==> src/rtl/sgmii_tx_sched.sv <==
// sgmii_tx_sched: chooses one byte per clock for the 8b10b encoder.
// Schedules /I2/ idle sets, /C1/ /C2/ auto-negotiation sets and framed packets
// (/S/, preamble, SFD, payload, pad, /T/, /R/), keeping ordered sets even-aligned.
module sgmii_tx_sched #(
  parameter int unsigned MIN_PAYLOAD = 60,
  parameter int unsigned IFG_SETS    = 6
) (
  input  logic        sgmii_clk_in,
  input  logic        reset,
  input  logic        an_mode,
  input  logic [15:0] an_config,
  input  logic        pkt_valid,
  input  logic [7:0]  pkt_data,
  input  logic        pkt_last,
  output logic        pkt_ready,
  output logic [7:0]  tx_byte,
  output logic        tx_is_k,
  output logic        tx_even,
  output logic        busy,
  output logic        underrun
);

  localparam int unsigned    IfgW   = $clog2(IFG_SETS + 1);
  localparam logic [IfgW-1:0] IfgMax = IfgW'(IFG_SETS);
  localparam logic [15:0]    MinCnt = 16'(MIN_PAYLOAD);

  typedef enum logic [3:0] {
    StIdleK, StIdleD, StCfgK, StCfgId, StCfgLo, StCfgHi,
    StSop, StPre, StSfd, StData, StPad, StEot, StExt
  } state_e;

  state_e          state_q, state_d;
  logic [IfgW-1:0] ifg_q, ifg_d;
  logic [15:0]     cnt_q, cnt_d, cnt_inc;
  logic [2:0]      pre_q, pre_d;
  logic            c2_q, c2_d;
  logic [15:0]     cfg_q, cfg_d;
  logic            underrun_q, underrun_d;
  logic [7:0]      tx_byte_q, byte_d;
  logic            tx_is_k_q, k_d;
  logic            tx_even_q;
  logic            busy_q, busy_d;
  logic            boundary;

  assign cnt_inc = (cnt_q == 16'hFFFF) ? cnt_q : cnt_q + 16'd1;

  // Next-state, chosen byte and side-state updates for the byte chosen this cycle.
  always_comb begin
    state_d    = state_q;
    ifg_d      = ifg_q;
    cnt_d      = cnt_q;
    pre_d      = pre_q;
    c2_d       = c2_q;
    cfg_d      = cfg_q;
    underrun_d = underrun_q;
    byte_d     = 8'h00;
    k_d        = 1'b0;
    pkt_ready  = 1'b0;
    boundary   = 1'b0;
    unique case (state_q)
      StIdleK: begin
        byte_d  = 8'hBC;
        k_d     = 1'b1;
        state_d = StIdleD;
      end
      StIdleD: begin
        byte_d   = 8'h50;
        ifg_d    = (ifg_q == IfgMax) ? ifg_q : ifg_q + 1'b1;
        boundary = 1'b1;
      end
      StCfgK: begin
        byte_d  = 8'hBC;
        k_d     = 1'b1;
        cfg_d   = an_config;
        state_d = StCfgId;
      end
      StCfgId: begin
        byte_d  = c2_q ? 8'h42 : 8'hB5;
        state_d = StCfgLo;
      end
      StCfgLo: begin
        byte_d  = cfg_q[7:0];
        state_d = StCfgHi;
      end
      StCfgHi: begin
        byte_d   = cfg_q[15:8];
        c2_d     = ~c2_q;
        boundary = 1'b1;
        // Leaving config: a packet may start without an idle gap.
        if (!an_mode) ifg_d = IfgMax;
      end
      StSop: begin
        byte_d  = 8'hFB;
        k_d     = 1'b1;
        ifg_d   = '0;
        cnt_d   = '0;
        pre_d   = '0;
        state_d = StPre;
      end
      StPre: begin
        byte_d = 8'h55;
        pre_d  = pre_q + 3'd1;
        if (pre_q == 3'd5) state_d = StSfd;
      end
      StSfd: begin
        byte_d  = 8'hD5;
        state_d = StData;
      end
      StData: begin
        pkt_ready = 1'b1;
        if (pkt_valid) begin
          byte_d = pkt_data;
          cnt_d  = cnt_inc;
          if (pkt_last) state_d = (cnt_inc < MinCnt) ? StPad : StEot;
        end else begin
          // Starved: send /V/ and keep waiting for payload.
          byte_d     = 8'hFE;
          k_d        = 1'b1;
          underrun_d = 1'b1;
        end
      end
      StPad: begin
        byte_d = 8'h00;
        cnt_d  = cnt_inc;
        if (cnt_inc >= MinCnt) state_d = StEot;
      end
      StEot: begin
        byte_d  = 8'hFD;
        k_d     = 1'b1;
        state_d = StExt;
      end
      StExt: begin
        byte_d = 8'hF7;
        k_d    = 1'b1;
        // tx_even_q high means this /R/ lands on an odd slot, so the next set starts even.
        if (tx_even_q) boundary = 1'b1;
      end
      default: state_d = StIdleK;
    endcase
    if (!(state_q inside {StCfgK, StCfgId, StCfgLo, StCfgHi})) c2_d = 1'b0;
    if (boundary) begin
      if (an_mode)                            state_d = StCfgK;
      else if (pkt_valid && (ifg_d >= IfgMax)) state_d = StSop;
      else                                    state_d = StIdleK;
    end
    busy_d = state_q inside {StSop, StPre, StSfd, StData, StPad, StEot, StExt};
  end

  // State and registered outputs; synchronous reset abandons any frame or set.
  always_ff @(posedge sgmii_clk_in) begin
    if (reset) begin
      state_q    <= StIdleK;
      ifg_q      <= '0;
      cnt_q      <= '0;
      pre_q      <= '0;
      c2_q       <= 1'b0;
      cfg_q      <= '0;
      underrun_q <= 1'b0;
      tx_byte_q  <= 8'h00;
      tx_is_k_q  <= 1'b0;
      tx_even_q  <= 1'b0;
      busy_q     <= 1'b0;
    end else begin
      state_q    <= state_d;
      ifg_q      <= ifg_d;
      cnt_q      <= cnt_d;
      pre_q      <= pre_d;
      c2_q       <= c2_d;
      cfg_q      <= cfg_d;
      underrun_q <= underrun_d;
      tx_byte_q  <= byte_d;
      tx_is_k_q  <= k_d;
      tx_even_q  <= ~tx_even_q;
      busy_q     <= busy_d;
    end
  end

  assign tx_byte  = tx_byte_q;
  assign tx_is_k  = tx_is_k_q;
  assign tx_even  = tx_even_q;
  assign busy     = busy_q;
  assign underrun = underrun_q;

endmodule

==> config.mk <==
export PLATFORM = ihp-sg13g2
export DESIGN_NAME = sgmii_tx_sched
export DESIGN_NICKNAME = d
export VERILOG_FILES = /design/src/rtl/sgmii_tx_sched.sv
export SDC_FILE = /design/constraint.sdc
export NUM_CORES = 1
export LEC_CHECK = 0
export ABC_AREA = 1
export BUFFER_PORTS_ARGS = -buffer_cell sg13g2_buf_2
export CORE_ASPECT_RATIO = 0.5
export CORE_MARGIN = 25
export CORE_UTILIZATION = 52
export DETAILED_ROUTE_END_ITERATION = 7
export GPL_ROUTABILITY_DRIVEN = 0
export PLACE_DENSITY = 0.74
export SLEW_MARGIN = 20
export SYNTH_ARGS = -nofsm -noshare
export SYNTH_HDL_FRONTEND = slang
export SYNTH_SLANG_ARGS = --single-unit
==> constraint.sdc <==
create_clock -name sgmii_clk_in -period 1.7 [get_ports sgmii_clk_in]
set_input_delay 0.255 -clock sgmii_clk_in [delete_from_list [all_inputs] [get_ports sgmii_clk_in]]
set_output_delay 0.255 -clock sgmii_clk_in [all_outputs]
set_load 0.01 [all_outputs]
==> impl_metrics.py, run 1 <==
metrics = {
    "die": {
        "dieHeight_um": 123,
        "fp-row-count": 18,
        "io_pins": 42,
        "core_area_mm2": 0.00990,
        "nWellTaps": 0,
        "start_util": 0.562,
        "die_x_um": 196,
        "die_area_mm2": 0.0242,
    },
    "timing": {
        "final.setup.worst_slack_ns": -0.101,
        "finalHoldViolations": 0,
        "period_minus_slack_ns": 1.80,
        "grt_setup_unrepaired": "true",
        "tns_ns": -1.42,
        "setup_violations": 18,
        "slew_headroom": 0.834,
        "max_slew.worst_pin.slew_ns": 0.416,
        "fmax_mhz": 555,
        "drv_fanout": 0,
        "min_period_over_period": 1.06,
        "drv_slew": 0,
        "fin_skew_ns": 0.00229,
    },
    "layout": {
        "nNetsFinal": 565,
        "n_antenna_cell": 0,
        "mostFrequentLayoutCells": "tiehi (55), nand2_1 (53), dfrbpq_1 (53)",
        "final_common_cell": "tiehi",
        "utilization": 0.699,
        "drive_above_1_share": 0.168,
        "syn_to_final_growth_pct": 24.5,
        "final_cells": 535,
        "final_design_area_no_fill_mm2": 0.00692,
    },
    "placed_design": {
        "dpl.hpwl_um": 8840,
        "post_dp_cell_area_mm2": 0.00648,
        "portBuffers": 41,
        "place_inst": 507,
    },
    "yosys": {
        "ys_warn_count": 1,
        "synth_cell_type_count": 29,
        "syn_area_mm2": 0.00556,
        "synth_area_per_cell_um2": 14.3,
        "ys_ff_latch": 55,
        "ys_seq_area_frac": 0.485,
        "syn_inst": 389,
        "synth-main-ff-cell": "dfrbpq_1",
    },
    "critical_path": {
        "crit_type": "flip-flop to flip-flop",
        "crit_chain": "nand3_1 > nor2b_2 > nand4_1 > nor3_2 > nand4_1 > nor2_2 > inv_2 > nor2_2 > inv_2 > nor2_2 > nand2_2 > buf_8 > o21ai_1 > nand2_1 > a21oi_2",
        "endpoint_kind": "flip-flop",
        "crit_path_start_kind": "flip-flop",
        "cpMostUsedCell": "nor2_2",
        "required_ns": 1.75,
        "path_buf_inv": 3,
        "crit_fanout": 7,
        "crit_slowest_cell": "nand4_1",
        "critPathTopFamily": "simple AND/OR/NAND/NOR gates",
        "critPathArrivalTime_ns": 1.85,
        "worst_path_largest_cell_delay_ns": 0.23,
    },
    "clock_tree": {
        "cts_buffer_depth": 2,
        "cts_buffers": 9,
        "cts_tree": "built",
        "clk_latency_ns": 0.18,
        "root_buffer": "buf_8",
        "clk_pin_slew_ns": 0.03,
        "htree_levels": 3,
        "cts.sinks": 55,
    },
    "detailed_routing": {
        "firstDrtPassIters": 4,
        "vias": 2917,
        "drt_iter0_drc": 260,
        "drc": 0,
        "via_per_inst": 5.45,
        "ant_nets": 0,
        "routed_wl_um": 11300,
        "wl_per_cell_um": 21.2,
    },
    "pwr": {
        "cellLeakagePower_nw": 216,
        "ir_worst_vdd_uv": 8700,
        "power.total_mw": 2.67,
        "powerDensity_mw_per_mm2": 387,
    },
    "run_status": {
        "status": "finished, violations left",
        "violations": "setup timing",
    },
    "global_route": {
        "grt_max_degree": 9,
        "grt_overflow": 0,
        "grtUsageTotal": 0.0632,
        "antenna_found_initial": 0,
        "grt_pass1_wl_um": 18000,
        "grt_pass1_vias": 2991,
    },
    "min_path": {
        "hold_path_class": "primary input to flip-flop",
    },
    "flow_run": {
        "cap_violations": 0,
    },
}
-- metrics by stage --
step           setup slack, ns  hold slack (ns)
5_1_grt                 -0.261            0.222
3_5_place_dp            -0.136            0.276
4_1_cts                -0.0411            0.222
6_report                -0.101            0.241
2_1_floorplan           0.0225            0.266
3_3_place_gp           -0.0445            0.276
-- power breakdown --
part	switching, mW	internal, mW	total, mW
logic	0.0948	0.0582	0.153
clock network	0.304	0.391	0.696
registers	0.0167	1.81	1.83
-- registers in the layout, indices dropped and copies added, names as in the netlist --
signal	flops
tx_is_k	1
c2_q	1
cfg_q	16
tx_even	1
underrun	1
state_q	4
ifg_q	3
busy	1
tx_byte	8
pre_q	3
cnt_q	16
-- what timing repair did --
action / CTS / global route
hold endpoints to repair: 0 / 0
setup buffers: 8 / 12
resized for setup: 11 / 12
endpoints found under the setup margin: 15 / 20
hold buffers: 0 / 0
pin swaps: 1 / 11
-- Yosys cell counts (6+ instances only) --
master    instances  area, um^2
a21o_1           10         127
inv_1            53         288
a221oi_1          8         116
nor3_1            6        54.4
nand3_1           8        72.6
a21oi_2          10         145
a21oi_1          42         381
nor2b_1          10        90.7
nor2_1           45         327
dfrbpq_1         55        2690
nand2_1          59         428
buf_1             9        65.3
o21ai_1          30         272
-- worst reg2reg max path: cells and delay by family (launching register included) --
family	cells	stage delay (ns)
AO/OA/AOI/OAI	2	0.12
AND/OR/NAND/NOR	10	1.18
flip-flops	1	0.19
buffers and inverters	3	0.19
-- kinds of logic (layout without fill, tap and decap cells) --
group,after synthesis,after routing,synth area share
XOR/XNOR,7,7,0.0183
other,1,55,0.00131
AO/OA/AOI/OAI,104,104,0.195
AND/OR/NAND/NOR,158,158,0.233
buffers and inverters,64,156,0.0676
flip-flops,55,55,0.485
-- layout make-up --
cell class	instances	area, um^2
clock buffers	9	212
clock inverters	1	5.44
fillers	510	2980
inverters	54	299
multi-input cells	269	2520
flip-flops and latches	55	2700
tie cells	55	399
repair buffers	92	780
-- final timing paths --
path / from / to / slack, ns / depth (start not counted)
worst max-delay path: cnt_q[1]$_SDFFE_PP0P_ / cnt_q[3]$_SDFFE_PP0P_ / -0.10 / 15
worst min-delay path: an_config[5] / cfg_q[5]$_SDFFE_PP0P_ / 0.24 / 3
worst max register to register: cnt_q[1]$_SDFFE_PP0P_ / cnt_q[3]$_SDFFE_PP0P_ / -0.10 / 15
worst min register to register: tx_even$_SDFF_PP0_ / tx_even$_SDFF_PP0_ / 0.28 / 1
-- metal layers --
layer,vias to the layer above,wire (um),track usage
Metal2,1264,5720,0.153
Metal4,0,572,0.000903
Metal3,90,5040,0.104
Metal5,-,0,0
Metal1,1563,-,-
Power figures use the tool's default switching activity.
==> inputs of run 2 (changes only) <==
--- a/config.mk
+++ b/config.mk
@@ -12,6 +12,7 @@
 export CORE_UTILIZATION = 52
 export DETAILED_ROUTE_END_ITERATION = 7
 export GPL_ROUTABILITY_DRIVEN = 0
+export HOLD_SLACK_MARGIN = 0.12
 export PLACE_DENSITY = 0.74
 export SLEW_MARGIN = 20
 export SYNTH_ARGS = -nofsm -noshare
==> constraint.sdc (replaced) <==
create_clock -name sgmii_clk_in -period 1.59 [get_ports sgmii_clk_in]
set_input_delay 0.2385 -clock sgmii_clk_in [delete_from_list [all_inputs] [get_ports sgmii_clk_in]]
set_output_delay 0.2385 -clock sgmii_clk_in [all_outputs]
set_load 0.01 [all_outputs]
==> run 2 against run 1 <==
The run still ends with setup timing unresolved. Utilization increased by 3.4 points. Count of clock-buffer cells in the layout increased by 6. Clock skew about the same. Non-clock buffer count increased by 38. Cell count increased by 8.2%. Critical endpoint unchanged. Maximum frequency increased by 0.83%. Sequential power increased by 7%. Final area increased by 4.9%.
==> impl_metrics.py, run 2 (same netlist as run 1, synthesis figures left out) <==
metrics = {
    "critical_path": {
        "crit_fanout": 7,
        "timing.rr.start": "cnt_q[0]$_SDFFE_PP0P_",
        "crit_type": "flip-flop to flip-flop",
        "crit_path_start_kind": "flip-flop",
        "worst_path_largest_cell_delay_ns": 0.18,
        "critPathArrivalTime_ns": 1.83,
        "crit_slowest_cell": "dfrbpq_2",
        "startpoint": "cnt_q[0]$_SDFFE_PP0P_",
        "critPathTopFamily": "simple AND/OR/NAND/NOR gates",
        "path_buf_inv": 5,
        "required_ns": 1.63,
        "crit_chain": "nand3_1 > nor2b_2 > nand4_1 > buf_2 > nor3_2 > nand4_1 > buf_2 > nor2_2 > inv_2 > nor2_2 > inv_2 > nor2_2 > nand2_2 > buf_8 > o21ai_1 > nand2_1 > a21oi_2",
        "cpMostUsedCell": "nor2_2",
        "endpoint_kind": "flip-flop",
    },
    "min_path": {
        "hold_path_class": "primary input to flip-flop",
        "hp-start": "an_config[11]",
    },
    "die": {
        "die_area_mm2": 0.0242,
        "die_x_um": 196,
        "start_util": 0.562,
        "nWellTaps": 0,
        "fp-row-count": 18,
        "io_pins": 42,
        "core_area_mm2": 0.00990,
        "dieHeight_um": 123,
    },
    "layout": {
        "drive_above_1_share": 0.169,
        "multi_input_area_mm2": 0.00253,
        "fillCellCount": 473,
        "nNetsFinal": 603,
        "n_antenna_cell": 0,
        "regArea_mm2": 0.00270,
        "final_cells": 579,
        "final_design_area_no_fill_mm2": 0.00725,
        "syn_to_final_growth_pct": 30.5,
        "final_common_cell": "buf_1",
        "mostFrequentLayoutCells": "buf_1 (84), tiehi (55), nand2_1 (54)",
    },
    "pwr": {
        "powerDensity_mw_per_mm2": 401,
        "ir_worst_vdd_uv": 6000,
        "cellLeakagePower_nw": 202,
    },
    "clock_tree": {
        "holdBufCountCts": 0,
        "clk_latency_ns": 0.17,
        "cts_tree": "built",
        "cts_buffers": 9,
        "cts.sinks": 55,
        "root_buffer": "buf_8",
        "clk_pin_slew_ns": 0.03,
        "htree_levels": 3,
        "cts_buffer_depth": 2,
    },
    "run_status": {
        "status": "finished, violations left",
        "violations": "setup timing",
    },
    "placed_design": {
        "place_inst": 520,
        "post_dp_cell_area_mm2": 0.00659,
        "dpl.hpwl_um": 8670,
        "portBuffers": 41,
    },
    "global_route": {
        "antenna_found_initial": 0,
        "grtUsageTotal": 0.0652,
        "grt_pass1_vias": 3077,
        "grt_pass1_wl_um": 18600,
        "grt_max_degree": 9,
        "grt_overflow": 0,
    },
    "detailed_routing": {
        "drc": 0,
        "via_per_inst": 5.37,
        "drt_iter0_drc": 170,
        "firstDrtPassIters": 4,
        "route.metal4.wl_um": 603,
        "dr_wl_metal3_um": 5120,
        "ant_nets": 0,
        "vias": 3108,
        "wl_metal2_um": 6020,
        "routed_wl_um": 11800,
        "wl_per_cell_um": 20.4,
    },
    "timing": {
        "fmax_mhz": 560,
        "final.setup.worst_slack_ns": -0.197,
        "period_minus_slack_ns": 1.79,
        "drv_slew": 0,
        "fin_skew_ns": 0.00230,
        "finalHoldViolations": 0,
        "max_slew.worst_pin.slew_ns": 0.366,
        "drv_fanout": 0,
        "setup_violations": 20,
        "min_period_over_period": 1.12,
        "grt_setup_unrepaired": "true",
        "tns_ns": -2.48,
        "slew_headroom": 0.854,
    },
    "flow_run": {
        "cap_violations": 0,
    },
}
[run 2: cell count changes in the layout (fill, tap and decap cells not counted), sizes merged]
cell	previous run	this run
buf	101	145
[run 2: final timing paths]
path / end / slack (ns) / cells after the start
worst max register to register: cnt_q[3]$_SDFFE_PP0P_ / -0.20 / 17
worst min-delay path: cfg_q[11]$_SDFFE_PP0P_ / 0.23 / 3
worst min register to register: tx_even$_SDFF_PP0_ / 0.28 / 1
worst max-delay path: cnt_q[3]$_SDFFE_PP0P_ / -0.20 / 17
[run 2: final cells by class]
type,count,area share
clock inverters,1,0.000750
flip-flops and latches,55,0.372
tie cells,55,0.0550
multi-input cells,269,0.348
inverters,54,0.0415
clock buffers,15,0.0353
repair buffers,130,0.147
[run 2: what timing repair did]
action,in CTS,in global routing
setup buffers,36,9
pin swaps,6,6
gates resized for setup,9,14
endpoints found under the setup margin,17,20
[run 2: power by group]
part	internal, mW	switching (mW)
combinational	0.0639	0.103
sequential	1.93	0.0166
clock	0.461	0.327
[run 2: per-layer routing]
layer / vias to the layer above / share of wire / track usage
Metal1: 1645 / - / -
Metal2: 1361 / 0.51 / 0.162
Metal5: - / 0.0033 / 0
Metal3: 100 / 0.43 / 0.103
Metal4: 2 / 0.051 / 0.00163
[run 2: metrics by stage]
| step | worst slack, ns | utilization | hold slack, ns | total power [mW] |
|---|---|---|---|---|
| finish | -0.197 | 0.733 | 0.227 | 2.91 |
| global route | -0.312 | 0.733 | 0.220 | 3.01 |
| CTS | -0.0670 | 0.721 | 0.215 | 2.93 |
| detailed placement | -0.0951 | 0.666 | 0.279 | 2.13 |
| global placement | -0.0147 | 0.666 | 0.281 | 2.13 |
| floorplan | -0.0810 | - | 0.266 | 2.06 |
[run 2: worst register-to-register path, stage by stage (launching register included)]
cell and delay (ns):
dfrbpq_2 0.18, nand3_1 0.12, nor2b_2 0.07, nand4_1 0.09, buf_2 0.11, nor3_2 0.10
nand4_1 0.11, buf_2 0.12, nor2_2 0.08, inv_2 0.04, nor2_2 0.07, inv_2 0.04
nor2_2 0.07, nand2_2 0.11, buf_8 0.11, o21ai_1 0.05, nand2_1 0.09, a21oi_2 0.08
==> inputs of run 3 (changes only) <==
--- a/config.mk
+++ b/config.mk
@@ -7,13 +7,14 @@
 export LEC_CHECK = 0
 export ABC_AREA = 1
 export BUFFER_PORTS_ARGS = -buffer_cell sg13g2_buf_2
+export CAP_MARGIN = 20
 export CORE_ASPECT_RATIO = 0.5
 export CORE_MARGIN = 25
 export CORE_UTILIZATION = 52
 export DETAILED_ROUTE_END_ITERATION = 7
 export GPL_ROUTABILITY_DRIVEN = 0
 export HOLD_SLACK_MARGIN = 0.12
-export PLACE_DENSITY = 0.74
+export PLACE_DENSITY = 0.77
 export SLEW_MARGIN = 20
 export SYNTH_ARGS = -nofsm -noshare
 export SYNTH_HDL_FRONTEND = slang
==> run 3 against run 2 <==
The flow still finishes with violations (setup timing). Count of clock-buffer cells in the layout did not move. Global-route usage fell by 0.26 points. Routed wire length fell by 4.3%. Setup slack improved by 0.10 ns. Final area fell by 2.0%. Power rose by 0.48%. Via count fell by 3.9%. First-iteration DRC count rose by 22%. Maximum frequency rose by 6.0%. Critical path depth rose by 3. Register-to-register slack improved by 0.10 ns. Critical path type unchanged.
==> impl_metrics.py, run 3 (same netlist as run 1, synthesis figures left out) <==
metrics = {
    "pwr": {
        "power_frac_clock": 0.274,
        "pwr-share-seq": 0.668,
        "ir_worst_vdd_uv": 8270,
        "combinationalPowerShare": 0.059,
        "cellLeakagePower_nw": 203,
        "powerDensity_mw_per_mm2": 411,
        "net-switching-power_mw": 0.458,
        "power.total_mw": 2.92,
        "swShare": 0.157,
        "intPower_mw": 2.46,
    },
    "global_route": {
        "grt_pass1_vias": 2972,
        "grt_overflow": 0,
        "grt_pass1_wl_um": 17900,
        "grtUsageTotal": 0.0626,
        "antenna_found_initial": 0,
        "grt_max_degree": 9,
    },
    "clock_tree": {
        "clk_latency_ns": 0.18,
        "holdBufCountCts": 0,
        "cts_tree": "built",
        "htree_levels": 3,
        "cts_buffers": 9,
        "cts.sinks": 55,
        "cts_buffer_depth": 2,
        "root_buffer": "buf_8",
        "clk_pin_slew_ns": 0.03,
    },
    "timing": {
        "drv_slew": 0,
        "fin_skew_ns": 0.00431,
        "max_slew.worst_pin.slew_ns": 0.382,
        "hold_ws_ns": 0.223,
        "fmax_mhz": 593,
        "period_minus_slack_ns": 1.69,
        "drv_fanout": 0,
        "grt_setup_unrepaired": "true",
        "slew_headroom": 0.847,
        "setup_violations": 18,
        "tns_ns": -1.31,
        "min_period_over_period": 1.06,
        "final.setup.worst_slack_ns": -0.0953,
        "finalHoldViolations": 0,
    },
    "layout": {
        "nNetsFinal": 585,
        "final_design_area_no_fill_mm2": 0.00711,
        "drive_above_1_share": 0.173,
        "n_antenna_cell": 0,
        "multi_input_area_mm2": 0.00253,
        "fillCellCount": 508,
        "final_common_cell": "buf_1",
        "utilization": 0.718,
        "syn_to_final_growth_pct": 27.9,
        "regArea_mm2": 0.00270,
        "final_cells": 561,
        "mostFrequentLayoutCells": "buf_1 (68), tiehi (55), inv_1 (53), dfrbpq_1 (53), nand2_1 (50)",
    },
    "critical_path": {
        "endpoint_kind": "flip-flop",
        "crit_slowest_cell": "dfrbpq_2",
        "crit_path_start_kind": "flip-flop",
        "critPathTopFamily": "simple AND/OR/NAND/NOR gates",
        "path_buf_inv": 3,
        "critPathArrivalTime_ns": 1.75,
        "crit_type": "flip-flop to flip-flop",
        "cpMostUsedCell": "nand2_2",
        "crit_fanout": 4,
        "crit_chain": "nand3_1 > buf_1 > buf_1 > buf_2 > nand2_2 > nor2_2 > nor2b_1 > nor2b_1 > nand2_1 > nor2_2 > nand2_2 > nor2_2 > nand2_2 > nor2b_2 > nand4_1 > nand2_1 > nand2_2 > nand2_2 > nand2_2 > nor2b_1",
        "required_ns": 1.65,
        "worst_path_largest_cell_delay_ns": 0.18,
    },
    "die": {
        "die_x_um": 196,
        "core_area_mm2": 0.00990,
        "start_util": 0.562,
        "die_area_mm2": 0.0242,
        "fp-row-count": 18,
        "io_pins": 42,
        "nWellTaps": 0,
        "dieHeight_um": 123,
    },
    "run_status": {
        "status": "finished, violations left",
        "violations": "setup timing",
    },
    "detailed_routing": {
        "vias": 2987,
        "drc": 0,
        "routed_wl_um": 11300,
        "firstDrtPassIters": 4,
        "ant_nets": 0,
        "via_per_inst": 5.32,
        "wl_per_cell_um": 20.1,
        "drt_iter0_drc": 208,
    },
    "min_path": {
        "hold_path_class": "primary input to flip-flop",
    },
    "placed_design": {
        "place_ws_ns": -0.0896,
        "place_inst": 531,
        "dpl.hpwl_um": 8590,
        "post_dp_cell_area_mm2": 0.00667,
        "portBuffers": 41,
    },
    "flow_run": {
        "cap_violations": 0,
    },
}
run 3: final timing paths:
check	slack, ns	startpoint	cells past startpoint	endpoint
setup / recovery	-0.1	cnt_q[0]$_SDFFE_PP0P_	20	state_q[1]$_SDFFE_PP0P_
hold / removal	0.22	an_config[11]	3	cfg_q[11]$_SDFFE_PP0P_
setup reg to reg	-0.1	cnt_q[0]$_SDFFE_PP0P_	20	state_q[1]$_SDFFE_PP0P_
hold reg to reg	0.29	cfg_q[0]$_SDFFE_PP0P_	2	cfg_q[0]$_SDFFE_PP0P_
run 3: worst reg2reg max path, delay by kind of cell (launching register included):
kind | cells | stage delay [ns]
AND/OR/NAND/NOR | 17 | 1.15
flip-flops | 1 | 0.18
buffers and inverters | 3 | 0.23
run 3: metal layers:
metal / vias to the layer above / part of all wire / global-route usage / wire (um)
Metal5: - / 0.00089 / 0 / 10
Metal4: 2 / 0.031 / 0 / 350
Metal3: 65 / 0.45 / 0.104 / 5020
Metal2: 1306 / 0.52 / 0.151 / 5890
Metal1: 1614 / - / - / -
run 3: power groups by stage:
stage                     clock [mW]  combinational, mW  sequential, mW
after CTS                      0.819              0.169            1.95
after detailed placement           0              0.168            1.97
final                          0.799              0.171            1.95
after floorplan                    0             0.0923            1.97
after global routing           0.873              0.195            1.95
after global placement             0              0.166            1.97
run 3: final cells by class:
type / count / area share
clock inverters: 1 / 0.000766
inverters: 54 / 0.0419
multi-input cells: 269 / 0.357
clock buffers: 15 / 0.0360
repair buffers: 112 / 0.129
tie cells: 55 / 0.0562
flip-flops and latches: 55 / 0.380
run 3: timing repair:
action                                  4_1_cts  5_1_grt
pin swaps                                     2        7
endpoints found under the setup margin       19       20
resized for setup                             8       15
endpoints found under the hold margin         0        0
setup buffers                                11        6
